### config.mk
export PLATFORM = asap7
export DESIGN_NAME = axi4s_downsizer
export DESIGN_NICKNAME = d
export VERILOG_FILES = /design/src/rtl/axi4s_downsizer.sv
export SDC_FILE = /design/constraint.sdc
export NUM_CORES = 1
export LEC_CHECK = 0
export BUFFER_PORTS_ARGS = -buffer_cell BUFx4_ASAP7_75t_R
export CAP_MARGIN = 10
export CELL_PAD_IN_SITES_DETAIL_PLACEMENT = 1
export CELL_PAD_IN_SITES_GLOBAL_PLACEMENT = 2
export CORE_ASPECT_RATIO = 0.75
export CORE_MARGIN = 1.2
export CORE_UTILIZATION = 37
export CORNER = TC
export CTS_BUF_LIST = BUFx8_ASAP7_75t_R BUFx16f_ASAP7_75t_R
export DETAILED_ROUTE_END_ITERATION = 8
export PLACE_DENSITY = 0.81
export SYNTH_ARGS = -nofsm -noshare
export SYNTH_HDL_FRONTEND = slang
export SYNTH_SLANG_ARGS = --single-unit
### constraint.sdc
# times in ps, capacitances in fF
create_clock -name clk -period 2850 [get_ports clk]
set_input_delay 285 -clock clk [delete_from_list [all_inputs] [get_ports clk]]
set_output_delay 285 -clock clk [all_outputs]
set_load 2 [all_outputs]
### src/rtl/axi4s_downsizer.sv
// AXI4-Stream width downsizer: splits each wide beat into OUT_WIDTH sub-words, LSB first,
// dropping trailing all-zero-keep sub-words and moving tlast onto the last emitted one.
module axi4s_downsizer #(
  parameter int IN_WIDTH  = 512,
  parameter int OUT_WIDTH = 64
) (
  input  logic                   clk,
  input  logic                   rst,
  input  logic [IN_WIDTH-1:0]    i_data_tdata_i,
  input  logic [IN_WIDTH/8-1:0]  i_data_tkeep_i,
  input  logic                   i_data_tlast_i,
  input  logic                   i_data_tvalid_i,
  output logic                   i_data_tready_o,
  output logic [OUT_WIDTH-1:0]   o_data_tdata_o,
  output logic [OUT_WIDTH/8-1:0] o_data_tkeep_o,
  output logic                   o_data_tlast_o,
  output logic                   o_data_tvalid_o,
  input  logic                   o_data_tready_i
);

  localparam int RATIO  = IN_WIDTH / OUT_WIDTH;
  localparam int IDX_W  = $clog2(RATIO);
  localparam int IN_KW  = IN_WIDTH / 8;
  localparam int OUT_KW = OUT_WIDTH / 8;

  logic [IN_WIDTH-1:0] buf_data_q, buf_data_d;
  logic [IN_KW-1:0]    buf_keep_q, buf_keep_d;
  logic                buf_last_q, buf_last_d;
  logic                full_q, full_d;
  logic [IDX_W-1:0]    idx_q, idx_d;

  logic is_final;
  logic in_acc;
  logic out_acc;

  // Current sub-word is final when no keep bit survives in any higher sub-word.
  always_comb begin
    is_final = 1'b1;
    for (int k = 0; k < RATIO; k++) begin
      if ((k > int'(idx_q)) && (|buf_keep_q[k*OUT_KW +: OUT_KW])) begin
        is_final = 1'b0;
      end
    end
  end

  assign o_data_tvalid_o = full_q;
  assign o_data_tdata_o  = buf_data_q[idx_q*OUT_WIDTH +: OUT_WIDTH];
  assign o_data_tkeep_o  = buf_keep_q[idx_q*OUT_KW +: OUT_KW];
  assign o_data_tlast_o  = buf_last_q & is_final;

  assign out_acc         = full_q & o_data_tready_i;
  assign i_data_tready_o = ~rst & (~full_q | (out_acc & is_final));
  assign in_acc          = i_data_tvalid_i & i_data_tready_o;

  always_comb begin
    buf_data_d = buf_data_q;
    buf_keep_d = buf_keep_q;
    buf_last_d = buf_last_q;
    full_d     = full_q;
    idx_d      = idx_q;
    if (in_acc) begin
      buf_data_d = i_data_tdata_i;
      buf_keep_d = i_data_tkeep_i;
      buf_last_d = i_data_tlast_i;
      full_d     = 1'b1;
      idx_d      = '0;
    end else if (out_acc) begin
      if (is_final) begin
        full_d = 1'b0;
        idx_d  = '0;
      end else begin
        idx_d = idx_q + 1'b1;
      end
    end
  end

  always_ff @(posedge clk or posedge rst) begin
    if (rst) begin
      buf_data_q <= '0;
      buf_keep_q <= '0;
      buf_last_q <= 1'b0;
      full_q     <= 1'b0;
      idx_q      <= '0;
    end else begin
      buf_data_q <= buf_data_d;
      buf_keep_q <= buf_keep_d;
      buf_last_q <= buf_last_d;
      full_q     <= full_d;
      idx_q      <= idx_d;
    end
  end

endmodule

==> impl_metrics.xml, run 1 <==
<?xml version="1.0" encoding="UTF-8"?>
<metrics>
  <group name="grt">
    <metric name="grt_pass1_wl" unit="um">21000</metric>
    <metric name="global_route.overflow_total" unit="">0</metric>
    <metric name="number_of_global_route_vias_before_repair" unit="">33015</metric>
    <metric name="pin_count_of_the_biggest_net_entering_global_routing" unit="">168</metric>
    <metric name="global_route.usage.total" unit="%">11.7</metric>
  </group>
  <group name="job">
    <metric name="cap_violations" unit="">0</metric>
  </group>
  <group name="hold_path">
    <metric name="holdCritStartpoint" unit="">o_data_tvalid_o</metric>
    <metric name="worst_hold_path.num_cells" unit="">2</metric>
    <metric name="holdCritPathClass" unit="">reg -&gt; reg</metric>
    <metric name="timing.hold.worst_endpoint" unit="">idx_q[2]</metric>
  </group>
  <group name="critical_path">
    <metric name="end_kind" unit="">primary output</metric>
    <metric name="timing.critical_path.mode_cell" unit="">BUFx3_ASAP7_75t_R</metric>
    <metric name="startpoint_type" unit="">flip-flop</metric>
    <metric name="crit_path_max_incr_delay" unit="ps">118</metric>
    <metric name="worstPathArrival" unit="ps">704</metric>
    <metric name="reg2reg_setup_slack" unit="ps">1946</metric>
    <metric name="start_to_end_type_of_the_worst_setup_path" unit="">reg -&gt; out</metric>
    <metric name="timing.reg2reg.worst_path_depth" unit="">9</metric>
    <metric name="cpMaxStageDelayCell" unit="">DFFASRHQNx1_ASAP7_75t_R</metric>
    <metric name="crit_path_cell_trace" unit="">BUFx3 &gt; BUFx3 &gt; BUFx3 &gt; NOR2x1 &gt; AO21x1 &gt; AO21x1 &gt; OA21x2 &gt; BUFx4</metric>
    <metric name="worstPathRequired" unit="ps">2565</metric>
    <metric name="endpoint_of_the_lowest_slack_register_to_register_path" unit="">buf_data_q[418]</metric>
    <metric name="critical_path.reg2reg.startpoint" unit="">idx_q[2]</metric>
    <metric name="critPathMaxFanout" unit="">61</metric>
  </group>
  <group name="timing">
    <metric name="final.period_utilization" unit="%">34.7</metric>
    <metric name="skew" unit="ps">11.4</metric>
    <metric name="slew_headroom" unit="%">7.47</metric>
    <metric name="final_hold_viol_count" unit="">0</metric>
    <metric name="layout_min_cycle_time" unit="ps">989</metric>
    <metric name="postLayoutSetupSlackWorst" unit="ps">1861</metric>
    <metric name="worst-slew-pin-transition" unit="ps">296</metric>
    <metric name="setup-violations-final" unit="">0</metric>
    <metric name="timing.final.max_slew_violations" unit="">0</metric>
    <metric name="rsz0062_at_grt" unit="">false</metric>
    <metric name="setup_total_negative_slack" unit="ps">0</metric>
    <metric name="fmax" unit="MHz">1010</metric>
  </group>
  <group name="placed_design">
    <metric name="finalWeightedCongestion" unit="">0.575</metric>
    <metric name="place_worst_setup_slack" unit="ps">1868</metric>
    <metric name="hpwl" unit="um">9920</metric>
    <metric name="post_dp_cell_area" unit="um2">542</metric>
    <metric name="buffers_added_on_ports" unit="">655</metric>
  </group>
  <group name="cts">
    <metric name="clk-insertion-delay-late" unit="ps">97</metric>
    <metric name="postCtsResizedCells" unit="">0</metric>
    <metric name="cts_setup_buffers" unit="">0</metric>
    <metric name="ctsRootBufferMaster" unit="">BUFx8_ASAP7_75t_R</metric>
    <metric name="clkTransAtPathRegs" unit="ps">17</metric>
    <metric name="cts.htree.levels" unit="">2</metric>
    <metric name="clock_tree_from_tritoncts" unit="">done</metric>
    <metric name="numCtsBuffers" unit="">35</metric>
    <metric name="cts-root-to-sink-buffers" unit="">3</metric>
    <metric name="clock_sink_count" unit="">581</metric>
    <metric name="post_cts_hold_buffer_count" unit="">0</metric>
  </group>
  <group name="floorplanning">
    <metric name="top_level_ports" unit="">656</metric>
    <metric name="die_x" unit="um">43.5</metric>
    <metric name="die_h" unit="um">33.2</metric>
    <metric name="rows" unit="">113</metric>
    <metric name="initial_utilization" unit="%">37.4</metric>
    <metric name="placeableCoreArea" unit="um2">1250</metric>
    <metric name="die_area" unit="um2">1440</metric>
  </group>
  <group name="yosys">
    <metric name="synth_largest_type_area_fraction" unit="%">47.1</metric>
    <metric name="synth_area_leader_cell" unit="">DFFASRHQNx1_ASAP7_75t_R</metric>
    <metric name="netlist_instances" unit="">3464</metric>
    <metric name="synth_area_per_cell" unit="um2">0.135</metric>
    <metric name="warnings_from_yosys" unit="">1</metric>
    <metric name="yosysSeqAreaShare" unit="%">47.1</metric>
    <metric name="ys_top_cells_by_area" unit="">DFFASRHQNx1_ASAP7_75t_R (47%), OA21x2_ASAP7_75t_R (14%), AO21x1_ASAP7_75t_R (14%), INVx1_ASAP7_75t_R (5.4%), OA211x2_ASAP7_75t_R (5.4%)</metric>
    <metric name="synth-compound-area-share" unit="%">33.4</metric>
    <metric name="post_synth_and_or_nand_nor_area_fraction" unit="%">7.41</metric>
    <metric name="postSynthRegisterBits" unit="">581</metric>
    <metric name="synth_comb_area_leader" unit="">compound AO/OA/AOI/OAI gates</metric>
    <metric name="xor_and_xnor_fraction_of_the_mapped_netlist_area" unit="%">0</metric>
    <metric name="netlist-cell-type-count" unit="">27</metric>
    <metric name="post_synth_instance_area" unit="um2">468</metric>
    <metric name="yosys.area_share.adder" unit="%">0</metric>
  </group>
  <group name="cells_and_area">
    <metric name="fillerInstances" unit="">8152</metric>
    <metric name="drive_above_1_share" unit="%">36.4</metric>
    <metric name="layout.cells.most_common_list" unit="">AO21x1_ASAP7_75t_R (726), BUFx4_ASAP7_75t_R (654), OA21x2_ASAP7_75t_R (650), INVx1_ASAP7_75t_R (582)</metric>
    <metric name="area.growth.synth_to_final" unit="%">19.1</metric>
    <metric name="layout.cell_area.non_filler" unit="um2">557</metric>
    <metric name="nets" unit="">5056</metric>
    <metric name="final_common_cell" unit="">AO21x1_ASAP7_75t_R</metric>
    <metric name="antenna_cells_inserted" unit="">0</metric>
  </group>
  <group name="pwr">
    <metric name="powerDensity" unit="nW/um2">1760</metric>
    <metric name="vdd_drop_max" unit="mV">0.991</metric>
    <metric name="total_leakage_power" unit="nW">380</metric>
  </group>
  <group name="route">
    <metric name="post_drt_via_cell_ratio" unit="">7.51</metric>
    <metric name="detail_route.first_pass.iterations" unit="">4</metric>
    <metric name="num_vias" unit="">35936</metric>
    <metric name="wirelength" unit="um">14500</metric>
    <metric name="avgRoutedWirePerCell" unit="um">3.03</metric>
    <metric name="drc" unit="">0</metric>
    <metric name="drt-initial-drc-count" unit="">829</metric>
    <metric name="final_antenna_net_count" unit="">0</metric>
  </group>
  <group name="status">
    <metric name="run_status" unit="">completed</metric>
  </group>
</metrics>
==> flip-flops by register name, indices dropped and copies added, names as in the netlist <==
name,flops
buf_data_q,512
o_data_tvalid_o,1
idx_q,3
buf_keep_q,64
buf_last_q,1
==> cell usage after synthesis <==
cell,count
AO21x1_ASAP7_75t_R,726
OA21x2_ASAP7_75t_R,650
DFFASRHQNx1_ASAP7_75t_R,581
INVx1_ASAP7_75t_R,580
NAND2x1_ASAP7_75t_R,220
OA211x2_ASAP7_75t_R,217
BUFx2_ASAP7_75t_R,198
BUFx6f_ASAP7_75t_R,91
OR3x1_ASAP7_75t_R,74
NOR2x1_ASAP7_75t_R,72
AND4x1_ASAP7_75t_R,15
BUFx12f_ASAP7_75t_R,11
AND2x2_ASAP7_75t_R,5
AND3x1_ASAP7_75t_R,4
BUFx3_ASAP7_75t_R,4
INVx2_ASAP7_75t_R,3
AO32x1_ASAP7_75t_R,2
BUFx4f_ASAP7_75t_R,2
AND5x1_ASAP7_75t_R,1
AO211x2_ASAP7_75t_R,1
AO22x1_ASAP7_75t_R,1
AO22x2_ASAP7_75t_R,1
AOI22x1_ASAP7_75t_R,1
NAND2x2_ASAP7_75t_R,1
OAI21x1_ASAP7_75t_R,1
OR2x2_ASAP7_75t_R,1
TIEHIx1_ASAP7_75t_R,1
==> cell type report <==
cell class | instances | area, um2 | share of cell area [%]
tie cells | 581 | 25.4 | 4.56
clock buffers | 42 | 12.0 | 2.16
repair buffers | 700 | 73.4 | 13.2
clock inverters | 19 | 1.60 | 0.288
flip-flops and latches | 581 | 220 | 39.5
inverters | 583 | 25.6 | 4.60
multi-input cells | 1993 | 191 | 34.2
well taps | 283 | 8.25 | 1.48
==> how the worst max path moves through the flow <==
stage                     slack, ps                 end  startpoint  cells past startpoint
final                          1861  o_data_tdata_o[16]    idx_q[0]                      8
after global placement         1872     buf_data_q[423]         rst                      9
after floorplan                  86     i_data_tready_o         rst                      5
after detailed placement       1868      buf_data_q[42]         rst                      9
after CTS                      1856  o_data_tdata_o[11]    idx_q[0]                      8
after global routing           1832  o_data_tdata_o[16]    idx_q[0]                      8
==> metrics by stage <==
step	power [mW]	instances	util, %	hold WS, ps
global placement	0.799	4717	43.3	81.3
CTS	0.983	4778	44.4	79.9
global route	1.01	4782	44.6	81.5
floorplan	0.691	4044	-	79.1
finish	0.979	4782	44.6	80.0
detailed placement	0.802	4717	43.3	81.7
==> layer usage <==
layer	GRT usage [%]	wire, um	vias up
M2	26.5	5370	20326
M7	0	0	-
M4	4.02	1440	590
M3	21.3	6340	2099
M5	6.34	1350	12
M1	-	-	12901
M6	0	0	8
==> cells by family (layout without fill, tap and decap cells) <==
kind of cell           Yosys count  count (layout)
AND/OR/NAND/NOR                393             393
flip-flops                     581             581
AO/OA/AOI/OAI                 1600            1600
buffers and inverters          889            1344
other                            1             581
==> critical path: cells and delay by family, from the launching register on <==
kind / cells / cell delay, ps
DFF: 1 / 118
and+or+nand+nor: 1 / 42
AOI/OAI and AO/OA: 3 / 78
buffers and inverters: 4 / 272
==> power by group <==
part / internal [mW] / leakage, nW / switching (mW)
logic: 0.268 / 255 / 0.205
registers: 0.291 / 105 / 0.0326
clock network: 0.0913 / 20.2 / 0.0906
Power figures use the tool's default switching activity.
==> inputs of run 2 (changes only) <==
CORE_UTILIZATION = 34   (was 37)
PLACE_DENSITY = 0.78   (was 0.81)
clock period = 795 ps   (was 2850 ps; I/O delays follow)
==> impl_metrics.xml, run 2 (synthesis results as in run 1) <==
<?xml version="1.0" encoding="UTF-8"?>
<metrics>
  <group name="cts">
    <metric name="cts-root-to-sink-buffers" unit="">3</metric>
    <metric name="postCtsResizedCells" unit="">0</metric>
    <metric name="numCtsBuffers" unit="">35</metric>
    <metric name="cts.htree.levels" unit="">2</metric>
    <metric name="clkTransAtPathRegs" unit="ps">23</metric>
    <metric name="clk-insertion-delay-late" unit="ps">81</metric>
    <metric name="clock_tree_from_tritoncts" unit="">done</metric>
    <metric name="clock_sink_count" unit="">581</metric>
    <metric name="ctsRootBufferMaster" unit="">BUFx16f_ASAP7_75t_R</metric>
  </group>
  <group name="floorplanning">
    <metric name="top_level_ports" unit="">656</metric>
    <metric name="placeableCoreArea" unit="um2">1360</metric>
    <metric name="rows" unit="">118</metric>
    <metric name="die_area" unit="um2">1560</metric>
    <metric name="die_h" unit="um">34.5</metric>
    <metric name="die_x" unit="um">45.2</metric>
    <metric name="initial_utilization" unit="%">34.3</metric>
  </group>
  <group name="route">
    <metric name="num_vias" unit="">35952</metric>
    <metric name="wirelength" unit="um">14900</metric>
    <metric name="detail_route.first_pass.iterations" unit="">4</metric>
    <metric name="post_drt_via_cell_ratio" unit="">7.48</metric>
    <metric name="avgRoutedWirePerCell" unit="um">3.11</metric>
    <metric name="drc" unit="">0</metric>
    <metric name="drt-initial-drc-count" unit="">861</metric>
    <metric name="final_antenna_net_count" unit="">0</metric>
  </group>
  <group name="timing">
    <metric name="setup_total_negative_slack" unit="ps">0</metric>
    <metric name="worst-slew-pin-transition" unit="ps">287</metric>
    <metric name="final.period_utilization" unit="%">78.4</metric>
    <metric name="timing.final.max_slew_violations" unit="">0</metric>
    <metric name="rsz0062_at_grt" unit="">false</metric>
    <metric name="final_hold_viol_count" unit="">0</metric>
    <metric name="fmax" unit="MHz">1600</metric>
    <metric name="layout_min_cycle_time" unit="ps">623</metric>
    <metric name="setup-violations-final" unit="">0</metric>
    <metric name="skew" unit="ps">10.1</metric>
    <metric name="slew_headroom" unit="%">10.3</metric>
  </group>
  <group name="critical_path">
    <metric name="endpoint_of_the_worst_setup_timing_path" unit="">i_data_tready_o</metric>
    <metric name="worstPathRequired" unit="ps">716</metric>
    <metric name="endpoint_of_the_lowest_slack_register_to_register_path" unit="">buf_data_q[33]</metric>
    <metric name="critPathBufInv" unit="">3</metric>
    <metric name="crit_start" unit="">idx_q[0]</metric>
    <metric name="critical_path.reg2reg.startpoint" unit="">idx_q[0]</metric>
    <metric name="start_to_end_type_of_the_worst_setup_path" unit="">reg -&gt; out</metric>
    <metric name="worstSetupPathDepth" unit="">7</metric>
    <metric name="crit_path_max_incr_delay" unit="ps">71</metric>
    <metric name="end_kind" unit="">primary output</metric>
    <metric name="timing.reg2reg.worst_path_depth" unit="">10</metric>
    <metric name="startpoint_type" unit="">flip-flop</metric>
    <metric name="critPathTopFamily" unit="">buffers and inverters</metric>
    <metric name="worstPathArrival" unit="ps">544</metric>
    <metric name="reg2reg_setup_slack" unit="ps">205</metric>
    <metric name="critPathMaxFanout" unit="">128</metric>
    <metric name="cpMaxStageDelayCell" unit="">BUFx3_ASAP7_75t_R</metric>
    <metric name="crit_path_cell_trace" unit="">BUFx10 &gt; OAI21x1 &gt; AO21x1 &gt; AND5x1 &gt; AO22x2 &gt; BUFx3 &gt; BUFx4</metric>
  </group>
  <group name="grt">
    <metric name="number_of_global_route_vias_before_repair" unit="">32761</metric>
    <metric name="global_route.overflow_total" unit="">0</metric>
    <metric name="grt_pass1_wl" unit="um">21300</metric>
    <metric name="pin_count_of_the_biggest_net_entering_global_routing" unit="">160</metric>
    <metric name="global_route.usage.total" unit="%">11.1</metric>
  </group>
  <group name="pwr">
    <metric name="total_leakage_power" unit="nW">387</metric>
    <metric name="powerDensity" unit="nW/um2">6320</metric>
    <metric name="finalPower" unit="mW">3.55</metric>
    <metric name="vdd_drop_max" unit="mV">2.82</metric>
  </group>
  <group name="cells_and_area">
    <metric name="final_common_cell" unit="">AO21x1_ASAP7_75t_R</metric>
    <metric name="drive_above_1_share" unit="%">36.6</metric>
    <metric name="largest-register" unit="">buf_data_q</metric>
    <metric name="top_regs" unit="">buf_data_q (512), buf_keep_q (64), idx_q (3)</metric>
    <metric name="nets" unit="">5071</metric>
    <metric name="layout.cells.most_common_list" unit="">AO21x1_ASAP7_75t_R (726), BUFx4_ASAP7_75t_R (654), OA21x2_ASAP7_75t_R (650), INVx1_ASAP7_75t_R (583)</metric>
    <metric name="area.growth.synth_to_final" unit="%">20.0</metric>
    <metric name="antenna_cells_inserted" unit="">0</metric>
    <metric name="largest_register_ff_count" unit="">512</metric>
  </group>
  <group name="job">
    <metric name="cap_violations" unit="">0</metric>
  </group>
  <group name="status">
    <metric name="run_status" unit="">completed</metric>
  </group>
  <group name="placed_design">
    <metric name="finalWeightedCongestion" unit="">0.569</metric>
    <metric name="hpwl" unit="um">10400</metric>
    <metric name="buffers_added_on_ports" unit="">655</metric>
  </group>
  <group name="hold_path">
    <metric name="holdCritPathClass" unit="">in -&gt; reg</metric>
    <metric name="worst_hold_path.num_cells" unit="">2</metric>
  </group>
</metrics>
==> run 2: area by class of cell <==
type / instances / area, um2
Fill cell: 8547 / 801
Sequential cell: 581 / 220
Multi-Input combinational cell: 1993 / 191
Timing Repair Buffer: 715 / 75.7
Inverter: 583 / 25.9
Tie cell: 581 / 25.4
Clock buffer: 43 / 12.9
Tap cell: 296 / 8.63
Clock inverter: 17 / 1.56
==> run 2: worst reg2reg max path: stages (launching register included) <==
cell                     delay (ps)
DFFASRHQNx1_ASAP7_75t_R          68
BUFx10_ASAP7_75t_R               54
OAI21x1_ASAP7_75t_R              77
AO21x1_ASAP7_75t_R               26
AND5x1_ASAP7_75t_R               42
AO22x2_ASAP7_75t_R               55
BUFx10_ASAP7_75t_R               44
BUFx24_ASAP7_75t_R               26
BUFx24_ASAP7_75t_R               84
AO21x1_ASAP7_75t_R               72
OA21x2_ASAP7_75t_R               22
==> run 2: per-layer routing <==
| layer | routed length (um) | track usage, % | part of all wire (%) | vias up |
|---|---|---|---|---|
| M1 | - | - | - | 12930 |
| M2 | 5580 | 24.9 | 37 | 20491 |
| M3 | 6490 | 20.0 | 43 | 1943 |
| M4 | 1530 | 4.36 | 10 | 580 |
| M5 | 1340 | 5.71 | 8.9 | 8 |
| M6 | 8 | 0.0625 | 0.054 | 0 |
| M7 | 0 | 0 | 0 | - |
==> run 2: repair_timing <==
action	in CTS	in global routing
endpoints found under the setup margin	0	0
endpoints found under the hold margin	1	0
hold buffers	1	0
setup buffers	0	0
==> run 2: how the worst min path moves through the flow <==
stage | startpoint | endpoint | slack (ps)
2_1_floorplan | o_data_tvalid_o | idx_q[2] | 79
3_3_place_gp | buf_data_q[204] | buf_data_q[204] | 81
5_1_grt | i_data_tdata_i[312] | buf_data_q[312] | 16
6_report | i_data_tdata_i[422] | buf_data_q[422] | 23
4_1_cts | i_data_tdata_i[176] | buf_data_q[176] | 12
3_5_place_dp | buf_data_q[342] | buf_data_q[342] | 82
==> run 2: report_power, final <==
part	switching (mW)	internal, mW	total [mW]
Combinational	0.739	0.960	1.70
Clock	0.334	0.355	0.689
Sequential	0.116	1.04	1.16
==> run 2: stage by stage <==
stage / util (%) / std cells / setup WS, ps / instance area (um2) / hold WS [ps]
finish: 41.2 / 4809 / 172 / 561 / 23.4
global route: 41.2 / 4809 / 155 / 561 / 15.9
CTS: 41.0 / 4804 / 177 / 559 / 11.6
detailed placement: 40.0 / 4743 / 256 / 545 / 81.8
global placement: 40.0 / 4743 / 265 / 545 / 81.4
floorplan: - / 4044 / 76.5 / 493 / 79.1
==> inputs of run 3 (changes only) <==
CORE_UTILIZATION = 37   (was 34)
PLACE_DENSITY = 0.81   (was 0.78)
clock period = 587 ps   (was 795 ps; I/O delays follow)
==> impl_metrics.xml, run 3 (synthesis results as in run 1) <==
<?xml version="1.0" encoding="UTF-8"?>
<metrics>
  <group name="status">
    <metric name="run_status" unit="">completed</metric>
  </group>
  <group name="route">
    <metric name="detail_route.first_pass.iterations" unit="">4</metric>
    <metric name="final_antenna_net_count" unit="">0</metric>
    <metric name="num_vias" unit="">40219</metric>
    <metric name="drc" unit="">0</metric>
    <metric name="avgRoutedWirePerCell" unit="um">2.75</metric>
    <metric name="drt-initial-drc-count" unit="">918</metric>
    <metric name="wirelength" unit="um">15400</metric>
    <metric name="post_drt_via_cell_ratio" unit="">7.20</metric>
  </group>
  <group name="critical_path">
    <metric name="crit_path_cell_trace" unit="">BUFx10 &gt; OA211x2 &gt; OR3x1 &gt; OA21x2 &gt; BUFx4</metric>
    <metric name="timing.reg2reg.worst_path_depth" unit="">8</metric>
    <metric name="reg2reg_setup_slack" unit="ps">89</metric>
    <metric name="start_to_end_type_of_the_worst_setup_path" unit="">reg -&gt; out</metric>
    <metric name="critPathMaxFanout" unit="">90</metric>
    <metric name="worstPathRequired" unit="ps">528</metric>
    <metric name="critPathBufInv" unit="">2</metric>
    <metric name="startpoint_type" unit="">flip-flop</metric>
    <metric name="critical_path.reg2reg.startpoint" unit="">idx_q[1]</metric>
    <metric name="end_kind" unit="">primary output</metric>
    <metric name="worstPathArrival" unit="ps">519</metric>
    <metric name="crit_path_max_incr_delay" unit="ps">107</metric>
    <metric name="cpMaxStageDelayCell" unit="">OA211x2_ASAP7_75t_R</metric>
    <metric name="endpoint_of_the_lowest_slack_register_to_register_path" unit="">buf_data_q[292]</metric>
    <metric name="critPathTopFamily" unit="">compound AO/OA/AOI/OAI gates</metric>
  </group>
  <group name="cells_and_area">
    <metric name="antenna_cells_inserted" unit="">0</metric>
    <metric name="drive_above_1_share" unit="%">46.0</metric>
    <metric name="nets" unit="">5862</metric>
    <metric name="final_common_cell" unit="">BUFx2_ASAP7_75t_R</metric>
    <metric name="layout.cells.most_common_list" unit="">BUFx2_ASAP7_75t_R (784), AO21x1_ASAP7_75t_R (726), BUFx4_ASAP7_75t_R (653), OA21x2_ASAP7_75t_R (650), INVx1_ASAP7_75t_R (586)</metric>
    <metric name="layout.cell_area.non_filler" unit="um2">618</metric>
    <metric name="area.growth.synth_to_final" unit="%">32.1</metric>
    <metric name="largest-register" unit="">buf_data_q</metric>
    <metric name="top_regs" unit="">buf_data_q (512), buf_keep_q (64), idx_q (3)</metric>
    <metric name="final_util" unit="%">49.4</metric>
    <metric name="largest_register_ff_count" unit="">512</metric>
  </group>
  <group name="timing">
    <metric name="setup-violations-final" unit="">0</metric>
    <metric name="final_hold_viol_count" unit="">0</metric>
    <metric name="layout_min_cycle_time" unit="ps">578</metric>
    <metric name="slew_headroom" unit="%">0.361</metric>
    <metric name="worst-slew-pin-transition" unit="ps">319</metric>
    <metric name="rsz0062_at_grt" unit="">false</metric>
    <metric name="setup_total_negative_slack" unit="ps">0</metric>
    <metric name="whs" unit="ps">8.54</metric>
    <metric name="fmax" unit="MHz">1730</metric>
    <metric name="final.period_utilization" unit="%">98.4</metric>
    <metric name="timing.final.max_slew_violations" unit="">0</metric>
    <metric name="skew" unit="ps">11.9</metric>
  </group>
  <group name="pwr">
    <metric name="total_leakage_power" unit="nW">439</metric>
    <metric name="finalPower" unit="mW">4.88</metric>
    <metric name="powerDensity" unit="nW/um2">7890</metric>
    <metric name="vdd_drop_max" unit="mV">2.90</metric>
  </group>
  <group name="placed_design">
    <metric name="post_dp_cell_area" unit="um2">545</metric>
    <metric name="hpwl" unit="um">9990</metric>
    <metric name="finalWeightedCongestion" unit="">0.556</metric>
    <metric name="buffers_added_on_ports" unit="">655</metric>
  </group>
  <group name="floorplanning">
    <metric name="top_level_ports" unit="">656</metric>
    <metric name="placeableCoreArea" unit="um2">1250</metric>
    <metric name="die_h" unit="um">33.2</metric>
    <metric name="initial_utilization" unit="%">37.4</metric>
    <metric name="die_area" unit="um2">1440</metric>
    <metric name="die_x" unit="um">43.5</metric>
    <metric name="rows" unit="">113</metric>
  </group>
  <group name="cts">
    <metric name="clkTransAtPathRegs" unit="ps">20</metric>
    <metric name="cts-root-to-sink-buffers" unit="">3</metric>
    <metric name="numCtsBuffers" unit="">35</metric>
    <metric name="clock_tree_from_tritoncts" unit="">done</metric>
    <metric name="ctsRootBufferMaster" unit="">BUFx8_ASAP7_75t_R</metric>
    <metric name="cts.htree.levels" unit="">2</metric>
    <metric name="clock_sink_count" unit="">581</metric>
    <metric name="clk-insertion-delay-late" unit="ps">97</metric>
  </group>
  <group name="hold_path">
    <metric name="worst_hold_path.num_cells" unit="">3</metric>
    <metric name="timing.hold.worst_endpoint" unit="">buf_data_q[391]</metric>
    <metric name="holdCritStartpoint" unit="">i_data_tdata_i[391]</metric>
    <metric name="holdCritPathClass" unit="">in -&gt; reg</metric>
  </group>
  <group name="grt">
    <metric name="number_of_global_route_vias_before_repair" unit="">36916</metric>
    <metric name="global_route.usage.total" unit="%">12.3</metric>
    <metric name="pin_count_of_the_biggest_net_entering_global_routing" unit="">150</metric>
    <metric name="grt_pass1_wl" unit="um">22400</metric>
    <metric name="global_route.overflow_total" unit="">0</metric>
  </group>
  <group name="job">
    <metric name="cap_violations" unit="">0</metric>
  </group>
</metrics>
==> run 3: repair_timing <==
item                                   in CTS  in global routing
hold buffers                              759                 25
setup buffers                               0                  8
setup endpoints to repair                   0                 26
resized for setup                           0                  1
endpoints found under the hold margin     671                 25
==> run 3: worst max-delay path by stage <==
stage / slack (ps) / to / depth (start not counted) / start
after CTS: 18 / i_data_tready_o / 7 / idx_q[2]
after global routing: 2 / o_data_tdata_o[33] / 5 / idx_q[1]
final: 9 / o_data_tdata_o[20] / 5 / idx_q[1]
after global placement: 137 / buf_data_q[302] / 9 / idx_q[2]
after detailed placement: 126 / i_data_tready_o / 7 / idx_q[2]
after floorplan: 51 / buf_data_q[299] / 8 / rst
==> run 3: report_power, final <==
part | internal, mW | leakage, nW | switching, mW
clock network | 0.442 | 20.0 | 0.439
logic | 1.38 | 314 | 1.05
registers | 1.41 | 105 | 0.152
total | 3.24 | 439 | 1.64
==> run 3: layout make-up <==
class                   instances  area [um2]
fillers                      8809         633
flip-flops and latches        581         220
multi-input cells            1993         191
repair buffers               1506         134
inverters                     583        26.1
tie cells                     581        25.4
clock buffers                  42        12.0
well taps                     283        8.25
clock inverters                19        1.47
==> run 3: layer usage <==
layer | routed length [um] | track usage [%] | part of all wire, %
M7 | 1 | 0 | 0.0065
M6 | 0 | 0 | 0
M5 | 878 | 4.17 | 5.7
M4 | 1370 | 3.05 | 8.9
M3 | 7380 | 24.8 | 48
M2 | 5750 | 28.4 | 37
==> run 3: stage by stage <==
step / setup WS, ps / instances
global route: 2.38 / 5588
global placement: 137 / 4732
floorplan: 51.1 / 4044
finish: 9.34 / 5588
detailed placement: 126 / 4732
CTS: 18.5 / 5552
==> run 3: worst min-delay path, stage by stage <==
cell and delay (ps):
BUFx2_ASAP7_75t_R 15, BUFx4_ASAP7_75t_R 24, OA21x2_ASAP7_75t_R 23
